## src/rtl/dz_count_ctrl.sv

```systemverilog
// Countdown sequencer and row-scan generator for the 8x8 bicolor dot-matrix display.
// Drives the digit code, run/done/blink status and the row multiplex index/strobe.
module dz_count_ctrl #(
  parameter int unsigned TICK_DIV  = 50000000,
  parameter int unsigned SCAN_DIV  = 50000,
  parameter int unsigned START_VAL = 5
) (
  input  logic       clk,
  input  logic       rst,
  input  logic       start,
  input  logic       pause,
  input  logic       clr,
  output logic [2:0] num,
  output logic       running,
  output logic       done,
  output logic       blink,
  output logic [2:0] scan_row,
  output logic       scan_en
);

  localparam int unsigned TW = $clog2(TICK_DIV);
  localparam int unsigned SW = $clog2(SCAN_DIV);
  localparam logic [TW-1:0] TICK_LAST = TW'(TICK_DIV - 1);
  localparam logic [SW-1:0] SCAN_LAST = SW'(SCAN_DIV - 1);
  localparam logic [2:0]    START_NUM = 3'(START_VAL);

  typedef enum logic [1:0] {
    IDLE,
    COUNT,
    PAUSED,
    DONE
  } state_t;

  state_t        state;
  logic [TW-1:0] tick_cnt;
  logic [SW-1:0] scan_cnt;

  // Priority clr > start > pause is encoded by the if/else order below.
  always_ff @(posedge clk or posedge rst) begin
    if (rst) begin
      state    <= IDLE;
      num      <= START_NUM;
      tick_cnt <= '0;
      running  <= 1'b0;
      done     <= 1'b0;
      blink    <= 1'b0;
    end else if (clr) begin
      state    <= IDLE;
      num      <= START_NUM;
      tick_cnt <= '0;
      running  <= 1'b0;
      done     <= 1'b0;
      blink    <= 1'b0;
    end else begin
      case (state)
        IDLE: begin
          num      <= START_NUM;
          tick_cnt <= '0;
          if (start) begin
            state   <= COUNT;
            running <= 1'b1;
          end
        end
        COUNT: begin
          if (start) begin
            num      <= START_NUM;
            tick_cnt <= '0;
          end else if (pause) begin
            state <= PAUSED;
          end else if (tick_cnt == TICK_LAST) begin
            tick_cnt <= '0;
            num      <= num - 3'd1;
            if (num == 3'd1) begin
              state   <= DONE;
              running <= 1'b0;
              done    <= 1'b1;
              blink   <= 1'b0;
            end
          end else begin
            tick_cnt <= tick_cnt + 1'b1;
          end
        end
        PAUSED: begin
          // The release cycle is spent here, so the held tick_cnt resumes unchanged.
          if (start) begin
            state    <= COUNT;
            num      <= START_NUM;
            tick_cnt <= '0;
          end else if (!pause) begin
            state <= COUNT;
          end
        end
        DONE: begin
          if (start) begin
            state    <= COUNT;
            num      <= START_NUM;
            tick_cnt <= '0;
            blink    <= 1'b0;
            done     <= 1'b0;
            running  <= 1'b1;
          end else if (tick_cnt == TICK_LAST) begin
            tick_cnt <= '0;
            blink    <= ~blink;
          end else begin
            tick_cnt <= tick_cnt + 1'b1;
          end
        end
        default: begin
          state    <= IDLE;
          num      <= START_NUM;
          tick_cnt <= '0;
          running  <= 1'b0;
          done     <= 1'b0;
          blink    <= 1'b0;
        end
      endcase
    end
  end

  // Row scan is free-running and independent of the countdown state.
  always_ff @(posedge clk or posedge rst) begin
    if (rst) begin
      scan_cnt <= '0;
      scan_row <= '0;
      scan_en  <= 1'b0;
    end else if (scan_cnt == SCAN_LAST) begin
      scan_cnt <= '0;
      scan_row <= scan_row + 3'd1;
      scan_en  <= 1'b1;
    end else begin
      scan_cnt <= scan_cnt + 1'b1;
      scan_en  <= 1'b0;
    end
  end

endmodule
```

## config.mk

```make
export PLATFORM = asap7
export DESIGN_NAME = dz_count_ctrl
export DESIGN_NICKNAME = d
export VERILOG_FILES = /design/src/rtl/dz_count_ctrl.sv
export SDC_FILE = /design/constraint.sdc
export NUM_CORES = 1
export LEC_CHECK = 0
export BUFFER_PORTS_ARGS = -buffer_cell BUFx2_ASAP7_75t_R
export CORE_MARGIN = 1.2
export CORE_UTILIZATION = 60
export CORNER = TC
export DETAILED_ROUTE_END_ITERATION = 16
export GPL_ROUTABILITY_DRIVEN = 1
export PLACE_DENSITY = 0.8
export SETUP_SLACK_MARGIN = 50.0
export SYNTH_ARGS = -nofsm -noshare
export SYNTH_HDL_FRONTEND = slang
export SYNTH_SLANG_ARGS = --single-unit
```

## constraint.sdc

```tcl
# times in ps, capacitances in fF
create_clock -name clk -period 460 [get_ports clk]
set_input_delay 138 -clock clk [delete_from_list [all_inputs] [get_ports clk]]
set_output_delay 138 -clock clk [all_outputs]
set_load 2 [all_outputs]
```

======== Yosys cells after proc, flatten, opt, wreduce, memory -nomap -nowiden ========
Cells that the tools add are included.
operators by class
  add/subtract/negate cells ............... 4
  magnitude comparators ................... 0
  divide/modulo/power cells ............... 0
  shift operators ......................... 0
  equality and inequality tests ........... 20
  bitwise operators ....................... 1
  muxes and demuxes ....................... 42
  reductions and logical operators ........ 11
  multipliers ............................. 0
operators by type and width
  cell                                                                      count
  26-bit 2-to-1 mux                                                         6
  26-bit one-hot mux with 4 select lines                                    1
  26-bit by 1-bit adder with 26-bit output (second input constant)          1
  26-bit equality test (second input constant)                              1
  4-bit inequality test (second input constant)                             6
  3-bit inequality test (second input constant)                             6
  6-bit AND reduction                                                       3
  16-bit by 1-bit adder with 16-bit output (second input constant)          1
  16-bit equality test (second input constant)                              1
  1-bit 2-to-1 mux                                                          16
  16-bit 2-to-1 mux                                                         1
  2-bit 2-to-1 mux                                                          8
  3-bit 2-to-1 mux                                                          5
  3-bit one-hot mux with 3 select lines                                     1
  3-bit by 1-bit inequality test with 1-bit output (second input constant)  2
  1-bit one-hot mux with 2 select lines                                     3
  2-bit one-hot mux with 3 select lines                                     1
  3-bit nonzero test                                                        2
  5-bit AND reduction                                                       1
  2-bit equality test (second input constant)                               2
  2-bit OR reduction                                                        2
  3-bit by 1-bit adder with 3-bit output (second input constant)            1
  3-bit by 1-bit equality test with 1-bit output (second input constant)    1
  3-bit AND reduction                                                       1
  other kinds (5)                                                           5
storage, ports and cells
  bits in registers ....................... 54
  logic and storage cells ................. 87
  output and inout port bits .............. 10
  memories kept ........................... 0
  memory bits (read-only) ................. 0
  bits in latches ......................... 0
  input port bits ......................... 5
  bits in writable memories ............... 0

======== Depth between registers and ports, before layout ========
Gate-level depths: netlist of the first run.
  word-level depth ........................ 7
  depth in mapped cells ................... 9
  gate-level depth less buffers ........... 6

======== Least setup slack after synthesis of the first run ========
Ideal clock, no wire load.
  path kind ............................... register -> register
  start point ............................. register scan_cnt[0]
  end point ............................... register scan_cnt[15]
  setup time .............................. 18.8 ps
  buffers on the path ..................... 0
  data required time ...................... 441.2 ps
  period minus slack after synthesis ...... 341.6 ps
  slack ................................... 118.4 ps
  stages on the path, launching flop included .. 7
  data arrival time ....................... 322.8 ps
  cell sequence ........................... DFFASRHQNx1 OR5x1 OR5x1 OR5x1 OR3x1 XNOR2x1 AND2x2
between the ends
  cells in the longest elaborated chain, start to end .. 2
  elaborated cells between the ends (all ways) .. 3
  those cells by class .................... 1 x add/sub; 1 x eq/ne; 1 x mux
RTL lines
  element                                                                                  RTL line  text
  start: declaration                                                                       36        logic [SW-1:0] scan_cnt;
  start signal: assignment                                                                 131       scan_cnt <= scan_cnt + 1'b1;
  16-bit by 1-bit adder with 16-bit output / 16-bit equality test (equally long branches)  131, 126
  16-bit 2-to-1 mux (*)                                                                    126       end else if (scan_cnt == SCAN_LAST) begin
Every way passes the cells marked *; elsewhere a longest branch is shown, timed or not.
A chain may end at the register's enable or synchronous reset.

======== Final worst setup path of the first run ========
  start point ............................. register tick_cnt[0]
  end point ............................... register tick_cnt[18]
between the ends
  cells in the longest elaborated chain, start to end .. 6
  elaborated cells between the ends (all ways) .. 8
  those cells by class .................... 1 x add/sub; 1 x eq/ne; 6 x mux
RTL lines
  element                                                                                  RTL line  text
  start: declaration                                                                       35        logic [TW-1:0] tick_cnt;
  start signal: assignment                                                                 80        tick_cnt <= tick_cnt + 1'b1;
  start signal: assignment                                                                 105       tick_cnt <= tick_cnt + 1'b1;
  26-bit by 1-bit adder with 26-bit output / 26-bit equality test (equally long branches)  --
  26-bit 2-to-1 mux (*)                                                                    70, 101
  26-bit 2-to-1 mux                                                                        68        end else if (pause) begin
  26-bit 2-to-1 mux                                                                        65        if (start) begin
  26-bit one-hot mux with 4 select lines (*)                                               55        case (state)
  26-bit 2-to-1 mux (*)                                                                    47        end else if (clr) begin
Every way passes the cells marked *; elsewhere a longest branch is shown, timed or not. The select of a mux whose other input is x is not followed.

==> metrics.txt, run 1 <==
Yosys top cell by area=DFFASRHQNx1; postcts setup bufs=0; number of H-tree levels=2; M4 wire len=46 um; Reg power frac=0.512; clock power share=0.396; Post-CTS Hold Fix Bufs=0; final-report hold violation count=0; num rows=29; share of cells above drive strength 1=0.253; CP Max Fanout=26; final wirelength=604 um; Fmax=2.60 GHz; Rel. slew slack=0.636; Layout Nets=332; Layout Area Growth over Synthesis=13.7%; top area cells in the synthesized netlist=DFFASRHQNx1 51%, OAI21x1 6.9%, OR3x1 4.8%; adder-cell area share of the yosys netlist=0.00324; Final ANT Viol Nets=0; Setup Total Neg Slack=0 ps; number of warnings issued by yosys=1; Initial DRT Pass Iterations=3; leak pwr=31.1 nW; clock latency on the worst-skew pair=62 ps; Die X=10.6 um; Slew Viols, Final=0; total die area=113 sq um; total CTS buffers=5; Vias=2593; Seq/Total Area, Yosys=0.506; Comb pwr share=0.092; CTS tree=built; RSZ-0062 raised after global routing=false; Critical Path RT=520 ps; period utilization=0.836; Root Buffer=BUFx2; synth cell count leaders=54 x DFFASRHQNx1, 24 x OAI21x1, 22 x INVx1, 22 x OR3x1, 17 x AND3x1; number of global-route vias before repair=2385; first-pass GRT wire length=1.04 mm; cells after synthesis=258; Via-to-Cell Ratio=6.72; ys flop type=DFFASRHQNx1; M2 WL=242 um; Sw Share=0.371; HP Class=flop to flop; status=completed; Final HPWL DP=442 um; Mapped Avg Cell Area=0.157 sq um; Residual DRC=0; clock tree buffer depth=2; synthesized flop and latch total=54; top-count cell post-synth=DFFASRHQNx1; diode count=0; final non-filler cell total=386; CTS Sinks=54; starting density of the core=0.634; largest net degree at the start of global routing=27; simple-gate portion of the synthesized area=0.235; crit path capture type=flop; Synth cell types=28; placed insts=378; RePlAce Congestion=0.555; Worst-Margin Slew=116 ps; M3 WL=298 um; complex-gate fraction of the synthesized area=0.156; grt total ovfl=0; total core area=63.8 sq um; WL/cell=1.56 um; IO Count=15; total net switching power=58.3 uW; internal power=98.9 uW; Async SR Flop Fraction=1.00; initial drt markers=105; Mapped Area=40.5 sq um; Cell Pwr Density=3420 nW/um^2; Final Skew=9.00 ps; number of I/O port buffers=14; Critical Path Source Type=flop; Tot GR Track Use=0.0693; VDD IR-drop max=0.00107 V; CP arrival=444 ps; Die Ht=10.6 um; Reg clk slew, reported paths=53 ps; minimum clock period=384 ps; Max-Cap Viols=0; Crit Path Category=flop to flop; fin util=0.721; main combinational cell family by area after synthesis=simple AND/OR/NAND/NOR gates; count of final setup violators=0; xor/xnor cell area share of the yosys netlist=0.0598; area share of the largest cell type after synthesis=0.506; post-CTS sizing=0
flip-flops by register name, indices dropped and copies added, names as in the netlist:
signal and cells:
blink 1, done 1, num 3, running 1, scan_cnt 16, scan_en 1
scan_row 3, state 2, tick_cnt 26
layout by cell type (no fill, tap or decap):
cell type | Yosys | final
OA211x2 | 15 | 15
BUFx2 | 5 | 19
XOR2x2 | 11 | 11
OR2x2 | 10 | 10
OA21x2 | 6 | 6
AO21x2 | 1 | 1
INVx4 | 0 | 1
DFFASRHQNx1 | 54 | 54
OR5x1 | 5 | 5
CKINVDCx6p67 | 0 | 1
INVx1 | 22 | 21
AND2x2 | 9 | 9
NAND2x1 | 13 | 13
BUFx3 | 3 | 3
AND5x1 | 1 | 1
TIEHIx1 | 1 | 54
XNOR2x1 | 1 | 1
AOI21x1 | 4 | 4
OR3x1 | 22 | 22
OAI21x1 | 24 | 24
AOI211x1 | 1 | 1
XNOR2x2 | 3 | 3
MAJx2 | 1 | 1
NAND3x1 | 1 | 1
INVx3 | 0 | 1
AND3x1 | 17 | 17
INVx2 | 0 | 1
AO31x2 | 1 | 1
AND4x1 | 2 | 2
OR4x1 | 16 | 16
AO21x1 | 2 | 2
NOR2x1 | 7 | 7
power by group through the flow:
stage / registers [mW] / logic [mW] / clock network (mW)
floorplan: 0.0836 / 0.0117 / 0
global placement: 0.0837 / 0.0142 / 0
detailed placement: 0.0837 / 0.0143 / 0
CTS: 0.0804 / 0.0144 / 0.0638
global route: 0.0805 / 0.0156 / 0.0677
finish: 0.0804 / 0.0145 / 0.0623
worst paths after layout:
check,start,endpoint,slack (ps),depth (start not counted)
min in group asynchronous,rst,scan_row[2],91,2
max in group asynchronous,rst,tick_cnt[16],278,3
setup / recovery,tick_cnt[0],tick_cnt[18],76,5
hold reg to reg,num[1],num[1],55,1
setup reg to reg,tick_cnt[0],tick_cnt[18],76,5
hold / removal,num[1],num[1],55,1
through the flow:
step                power, mW  hold slack, ps  area (sq um)  setup slack [ps]
CTS                     0.159            54.4          46.0              77.4
floorplan              0.0954            54.8          42.8               113
global placement       0.0980            56.5          45.2              69.1
global route            0.164            56.9          46.0              64.8
finish                  0.157            54.6          46.0              75.6
detailed placement     0.0980            57.0          45.2              63.9
worst max-delay path, cell delays in order (launching register included):
cell	delay [ps]
DFFASRHQNx1	83
OR4x1	62
OR4x1	48
OR4x1	58
AO21x2	67
OA211x2	61
per-layer routing:
metal | global-route usage | share of wire
M7 | 0 | 0
M2 | 0.173 | 0.40
M6 | 0 | 0
M3 | 0.128 | 0.49
M4 | 0.0162 | 0.076
M5 | 0.0228 | 0.025
kinds of logic (layout without fill, tap and decap cells):
logic type               after synthesis  after routing
AO/OA/AOI/OAI                         54             54
XOR/XNOR                              15             15
adder cells (fa/ha/maj)                1              1
buffers and inverters                 30             47
flip-flops                            54             54
other                                  1             54
AND/OR/NAND/NOR                      103            103
final cells by class:
class                      count  area [sq um]
clock buffer                   5         0.365
clock inverter                 3         0.510
fill                         319          17.8
inverter                      22         0.977
multi-input combinational    173          18.4
sequential                    54          20.5
tap                           58          1.69
tie                           54          2.36
timing repair buffer          17          1.28
Note: power is estimated with default switching activity, not from simulation.
==> run 2: changes to the inputs <==
- ABC_AREA: not set -> 1
- clock period: 460 -> 370 ps (I/O delays scaled with it)
==> metrics.txt, run 2 <==
Min-Delay Endpoint=scan_cnt[0] (was num[1]); complex-gate fraction of the synthesized area=0.124 (was 0.156); adder-cell area share of the yosys netlist=0 (was 0.00324); Final ANT Viol Nets=0 (unchanged); xor/xnor cell area share of the yosys netlist=0.0389 (was 0.0598); Seq/Total Area, Yosys=0.414 (was 0.506); Vias=3186 (was 2593); HP Start=scan_cnt[0] (was num[1]); grt total ovfl=0 (unchanged); Final Skew=7.05 ps (was 9.00 ps); Via-to-Cell Ratio=6.06 (was 6.72); most common cell after layout, fill and taps aside=INVx1; Yosys top cell by area=DFFASRHQNx1 (unchanged); Cell Pwr Density=6540 nW/um^2 (was 3420 nW/um^2); Mapped Area=49.4 sq um (was 40.5 sq um); Crit Path Category=flop to flop (unchanged); Synth cell types=35 (was 28); max reg flops=26 (unchanged); largest net degree at the start of global routing=34 (was 27); VDD IR-drop max=0.00262 V (was 0.00107 V); Critical Path RT=411 ps (was 520 ps); num rows=33 (was 29); Min Hold Slack=52.0 ps (was 54.6 ps); starting density of the core=0.615 (was 0.634); Critical Path Source Type=flop (unchanged); initial drt markers=55 (was 105); largest registers=tick_cnt: 26 flops, scan_cnt: 16 flops (unchanged); synthesized flop and latch total=54 (unchanged); Fill cells=423 (was 319); Rel. slew slack=0.540 (was 0.636); total power=372 uW (was 157 uW); Reg-to-Reg End=tick_cnt[10] (was tick_cnt[18]); Final HPWL DP=589 um (was 442 um); Worst-Margin Slew=147 ps (was 116 ps); commonest non-fill, non-tap cells in the layout=56 x INVx1, 54 x DFFASRHQNx1, 54 x TIEHIx1, 45 x NOR2x1, 45 x NAND2x1 (was 54 x DFFASRHQNx1, 54 x TIEHIx1, 24 x OAI21x1, 22 x OR3x1, 21 x INVx1); Fmax=3.16 GHz (was 2.60 GHz); Mapped Avg Cell Area=0.135 sq um (was 0.157 sq um); Tot GR Track Use=0.0723 (was 0.0693); synth cell count leaders=57 x INVx1, 54 x DFFASRHQNx1, 45 x NAND2x1, 45 x NOR2x1, 27 x AND3x1 (was 54 x DFFASRHQNx1, 24 x OAI21x1, 22 x INVx1, 22 x OR3x1, 17 x AND3x1); crit path capture type=flop (unchanged); Placed Area=54.3 sq um (was 45.2 sq um); Setup Total Neg Slack=0 ps (unchanged); total CTS buffers=5 (unchanged); Slew Viols, Final=0 (unchanged); first-pass GRT wire length=1.29 mm (was 1.04 mm); area share of the largest cell type after synthesis=0.414 (was 0.506); number of I/O port buffers=14 (unchanged); clock tree buffer depth=2 (unchanged); HP Class=flop to flop (unchanged); total die area=132 sq um (was 113 sq um); CTS Sinks=54 (unchanged); minimum clock period=316 ps (was 384 ps); top-count cell post-synth=INVx1 (was DFFASRHQNx1); cells after synthesis=366 (was 258); WL/cell=1.45 um (was 1.56 um); CTS tree=built (unchanged); RePlAce Congestion=0.544 (was 0.555); total core area=80.4 sq um (was 63.8 sq um); number of warnings issued by yosys=1 (unchanged); number of H-tree levels=2 (unchanged); worst flop-to-flop path startpoint=state[1] (was tick_cnt[0]); CP Max Fanout=7 (was 26); Residual DRC=0 (unchanged); ys flop type=DFFASRHQNx1 (unchanged); Reg clk slew, reported paths=48 ps (was 53 ps); count of final setup violators=0 (unchanged); Largest Register=tick_cnt (unchanged); top area cells in the synthesized netlist=DFFASRHQNx1 41%, NAND2x1 8.0%, NOR2x1 8.0% (was DFFASRHQNx1 51%, OAI21x1 6.9%, OR3x1 4.8%); IO Count=15 (unchanged); final wirelength=761 um (was 604 um); RSZ-0062 raised after global routing=true (was false); share of cells above drive strength 1=0.237 (was 0.253); R2R depth=10 (was 5); finished layout cell area=56.9 sq um (was 46.0 sq um); CP arrival=358 ps (was 444 ps); leak pwr=42.2 nW (was 31.1 nW); clock latency on the worst-skew pair=58 ps (was 62 ps); Layout Nets=464 (was 332); diode count=0 (unchanged); Initial DRT Pass Iterations=4 (was 3); period utilization=0.854 (was 0.836); Max-Cap Viols=0 (unchanged); Setup crit start=state[1] (was tick_cnt[0]); hold path depth=0 (was 1); Die X=11.5 um (was 10.6 um); Die Ht=11.5 um (was 10.6 um); simple-gate portion of the synthesized area=0.343 (was 0.235); final-report hold violation count=0 (unchanged); status=completed (unchanged); number of global-route vias before repair=2969 (was 2385); R2R setup slack=54 ps (was 76 ps); Root Buffer=BUFx2 (unchanged); Layout Area Growth over Synthesis=15.0% (was 13.7%); Async SR Flop Fraction=1.00 (unchanged); main combinational cell family by area after synthesis=simple AND/OR/NAND/NOR gates (unchanged)
## run 2: changes by cell type in the layout (fill, tap and decap cells not counted), sizes merged, moves of 13 or more
cell   delta
BUF      +25
AO21     +13
OA211    -15
OR3      -15
AND3     +21
INV      +37
NOR2     +44
NAND2    +33
## run 2: layer usage
layer	global-route usage	up-vias	routed length (um)
M5	0.0191	0	16
M4	0.0129	16	51
M7	0	-	0
M2	0.164	1745	295
M6	0	0	0
M1	-	1296	-
M3	0.154	129	398
## run 2: metrics by stage
step           setup slack [ps]  std cells  utilization
2_1_floorplan              39.4        419            -
3_3_place_gp               12.7        499        0.676
3_5_place_dp               6.88        499        0.676
4_1_cts                    50.7        514        0.694
5_1_grt                    47.5        526        0.708
6_report                   53.9        526        0.708
## run 2: cell type report
type                    count  area (sq um)  area share
flip-flops and latches     54          20.5       0.360
inverters                  61          2.90      0.0510
multi-input cells         244          25.1       0.441
clock buffers               8         0.816      0.0144
repair buffers             39          3.32      0.0585
tie cells                  54          2.36      0.0415
well taps                  66          1.92      0.0338
## run 2: worst max-delay path: stages (launching register included)
cell and delay, ps:
DFFASRHQNx1 89, INVx4 19, NOR2x2 18, NAND2x2 19, NOR2x2 15, NOR2x2 27, BUFx3 28, AND2x2 21
INVx1 16, OAI21x1 16, AND3x4 28
## run 2: what timing repair did
action / in CTS / in global routing
cloned: 0 / 0
endpoints found under the setup margin: 20 / 13
pin swaps: 2 / 2
hold buffers: 0 / 0
setup buffers: 7 / 12
resized for setup: 0 / 1
## run 2: power breakdown
group	internal, mW	switching [mW]	leakage, nW
combinational	0.0631	0.0903	33.2
sequential	0.119	0.0117	8.01
clock	0.0368	0.0509	0.955
## run 2: worst max path at each step
stage,end,slack [ps]
floorplan,tick_cnt[6],39
global placement,tick_cnt[20],13
detailed placement,tick_cnt[20],7
CTS,tick_cnt[22],51
global route,tick_cnt[10],48
finish,tick_cnt[10],54
## run 2: cells by family after synthesis
family	Yosys count
AOI/OAI and AO/OA	55
xor gates and xnor gates	12
buffers and inverters	67
DFF	54
other	1
and+or+nand+nor	177
==> run 3: changes to the inputs <==
- CORE_MARGIN: 1.2 -> not set
- RECOVER_POWER: not set -> 100
==> metrics.txt, run 3 (same netlist as run 2, synthesis figures left out) <==
status=completed (unchanged); clock latency on the worst-skew pair=59 ps (was 58 ps); Vias=3158 (was 3186); crit-path cells=INVx4, NOR2x2, NAND2x2, NOR2x2, NOR2x1, AND3x1, NAND2x1, NOR2x1, OA21x2 (was INVx4, NOR2x2, NAND2x2, NOR2x2, NOR2x2, BUFx3, AND2x2, INVx1, OAI21x1, AND3x4); number of global-route vias before repair=2956 (was 2969); final wirelength=751 um (was 761 um); first-pass GRT wire length=1.29 mm (about the same); Sw Share=0.419 (was 0.411); period utilization=0.898 (was 0.854); VDD IR-drop max=0.00232 V (was 0.00262 V); commonest non-fill, non-tap cells in the layout=57 x INVx1, 54 x DFFASRHQNx1, 54 x TIEHIx1, 46 x NOR2x1, 45 x NAND2x1 (was 56 x INVx1, 54 x DFFASRHQNx1, 54 x TIEHIx1, 45 x NOR2x1, 45 x NAND2x1); fin util=0.700 (was 0.708); Critical Path Source Type=flop (unchanged); Slew Viols, Final=0 (unchanged); worst stage delay on the critical path=91 ps (was 89 ps); most common cell after layout, fill and taps aside=INVx1 (unchanged); Setup Total Neg Slack=0 ps (unchanged); WL/cell=1.44 um (was 1.45 um); Via-to-Cell Ratio=6.07 (was 6.06); Final Skew=7.35 ps (was 7.05 ps); Reg clk slew, reported paths=48 ps (about the same); starting density of the core=0.615 (unchanged); HP Class=flop to flop (unchanged); largest net degree at the start of global routing=36 (was 34); Fill cells=444 (was 423); Die X=11.1 um (was 11.5 um); crit-path leading delay family=simple AND/OR/NAND/NOR gates (unchanged); internal power=210 uW (was 219 uW); Comb pwr share=0.390 (was 0.413); Root Buffer=BUFx2 (unchanged); total die area=123 sq um (was 132 sq um); diode count=0 (unchanged); Initial DRT Pass Iterations=3 (was 4); RSZ-0062 raised after global routing=true (unchanged); Critical Path RT=413 ps (was 411 ps); Residual DRC=0 (unchanged); Crit Path Category=flop to flop (unchanged); CP arrival=376 ps (was 358 ps); CTS Sinks=54 (unchanged); Final ANT Viol Nets=0 (unchanged); final-report hold violation count=0 (unchanged); total CTS buffers=5 (unchanged); Final HPWL DP=588 um (was 589 um); initial drt markers=56 (was 55); number of H-tree levels=2 (unchanged); Worst-Margin Slew=310 ps (was 147 ps); CP Max Fanout=7 (unchanged); Die Ht=11.1 um (was 11.5 um); clock tree buffer depth=2 (unchanged); minimum clock period=332 ps (was 316 ps); crit path capture type=flop (unchanged); max reg flops=26 (unchanged); number of I/O port buffers=14 (unchanged); Critical-path top delay cell=DFFASRHQNx1 (unchanged); Cell Pwr Density=6440 nW/um^2 (was 6540 nW/um^2); Reg power frac=0.365 (was 0.351); clock power share=0.245 (was 0.236); total core area=80.4 sq um (unchanged); Max-Cap Viols=0 (unchanged); share of cells above drive strength 1=0.220 (was 0.237); Fmax=3.01 GHz (was 3.16 GHz); Layout Area Growth over Synthesis=13.7% (was 15.0%); RePlAce Congestion=0.535 (was 0.544); largest registers=tick_cnt: 26 flops, scan_cnt: 16 flops (unchanged); leak pwr=41.0 nW (was 42.2 nW); total net switching power=152 uW (was 153 uW); Tot GR Track Use=0.0787 (was 0.0723); Buf/Inv on CP=1 (was 3); Layout Nets=459 (was 464); grt total ovfl=0 (unchanged); Rel. slew slack=0.0302 (was 0.540); CTS tree=built (unchanged); Largest Register=tick_cnt (unchanged); IO Count=15 (unchanged); num rows=33 (unchanged); count of final setup violators=0 (unchanged)
run 3: cell types whose count changed in the layout (fill, tap and decap cells not counted), sizes merged:
cell / change
BUF: -6
run 3: what timing repair did:
| action | CTS | global route |
|---|---|---|
| endpoints found under the setup margin | 18 | 15 |
| resized for setup | 1 | 0 |
| setup buffers | 5 | 10 |
| pin swaps | 2 | 4 |
| hold buffers | 0 | 0 |
run 3: final cells by class:
cell class	instances	area [sq um]	area share
Inverter	61	2.89	0.0513
Timing Repair Buffer	34	2.81	0.0501
Sequential cell	54	20.5	0.364
Tap cell	66	1.92	0.0342
Clock buffer	7	0.773	0.0137
Tie cell	54	2.36	0.0420
Multi-Input combinational cell	244	25.0	0.445
run 3: worst reg2reg max path: cells and delay by family (launching register included):
family / cells / stage delay [ps]
AO/OA/AOI/OAI: 1 / 24
buffers and inverters: 1 / 19
flip-flops: 1 / 91
AND/OR/NAND/NOR: 7 / 182
run 3: per-stage QoR:
stage | cells | setup WS, ps | hold WS (ps) | cell area, sq um | total power [mW]
4_1_cts | 510 | 53.2 | 52.4 | 55.6 | 0.356
3_5_place_dp | 498 | 9.89 | 52.7 | 54.2 | 0.259
6_report | 520 | 37.9 | 52.7 | 56.2 | 0.362
2_1_floorplan | 419 | 39.4 | 50.9 | 51.9 | 0.249
5_1_grt | 520 | 26.7 | 54.3 | 56.2 | 0.377
3_3_place_gp | 498 | 13.6 | 52.3 | 54.2 | 0.258
run 3: path summary, 6_finish.rpt:
| path | startpoint | to | slack (ps) | cells after the start |
|---|---|---|---|---|
| max | state[1] | tick_cnt[22] | 38 | 9 |
| min reg2reg | scan_cnt[0] | scan_cnt[0] | 53 | 0 |
| max in group asynchronous | rst | scan_cnt[10] | 104 | 3 |
| max reg2reg | state[1] | tick_cnt[22] | 38 | 9 |
| min | scan_cnt[0] | scan_cnt[0] | 53 | 0 |
| min in group asynchronous | rst | tick_cnt[10] | 122 | 2 |
run 3: power by group through the flow:
| stage | Clock (mW) | Combinational (mW) | Sequential (mW) |
|---|---|---|---|
| final | 0.0886 | 0.141 | 0.132 |
| after global routing | 0.0954 | 0.148 | 0.133 |
| after CTS | 0.0894 | 0.135 | 0.132 |
| after detailed placement | 0 | 0.121 | 0.138 |
| after global placement | 0 | 0.120 | 0.138 |
| after floorplan | 0 | 0.113 | 0.136 |
run 3: metal layers:
| metal | vias up | track usage | wire length [um] |
|---|---|---|---|
| M1 | 1285 | - | - |
| M2 | 1721 | 0.184 | 294 |
| M3 | 138 | 0.165 | 391 |
| M4 | 14 | 0.0158 | 53 |
| M5 | 0 | 0.0174 | 12 |
| M6 | 0 | 0 | 0 |
| M7 | - | 0 | 0 |
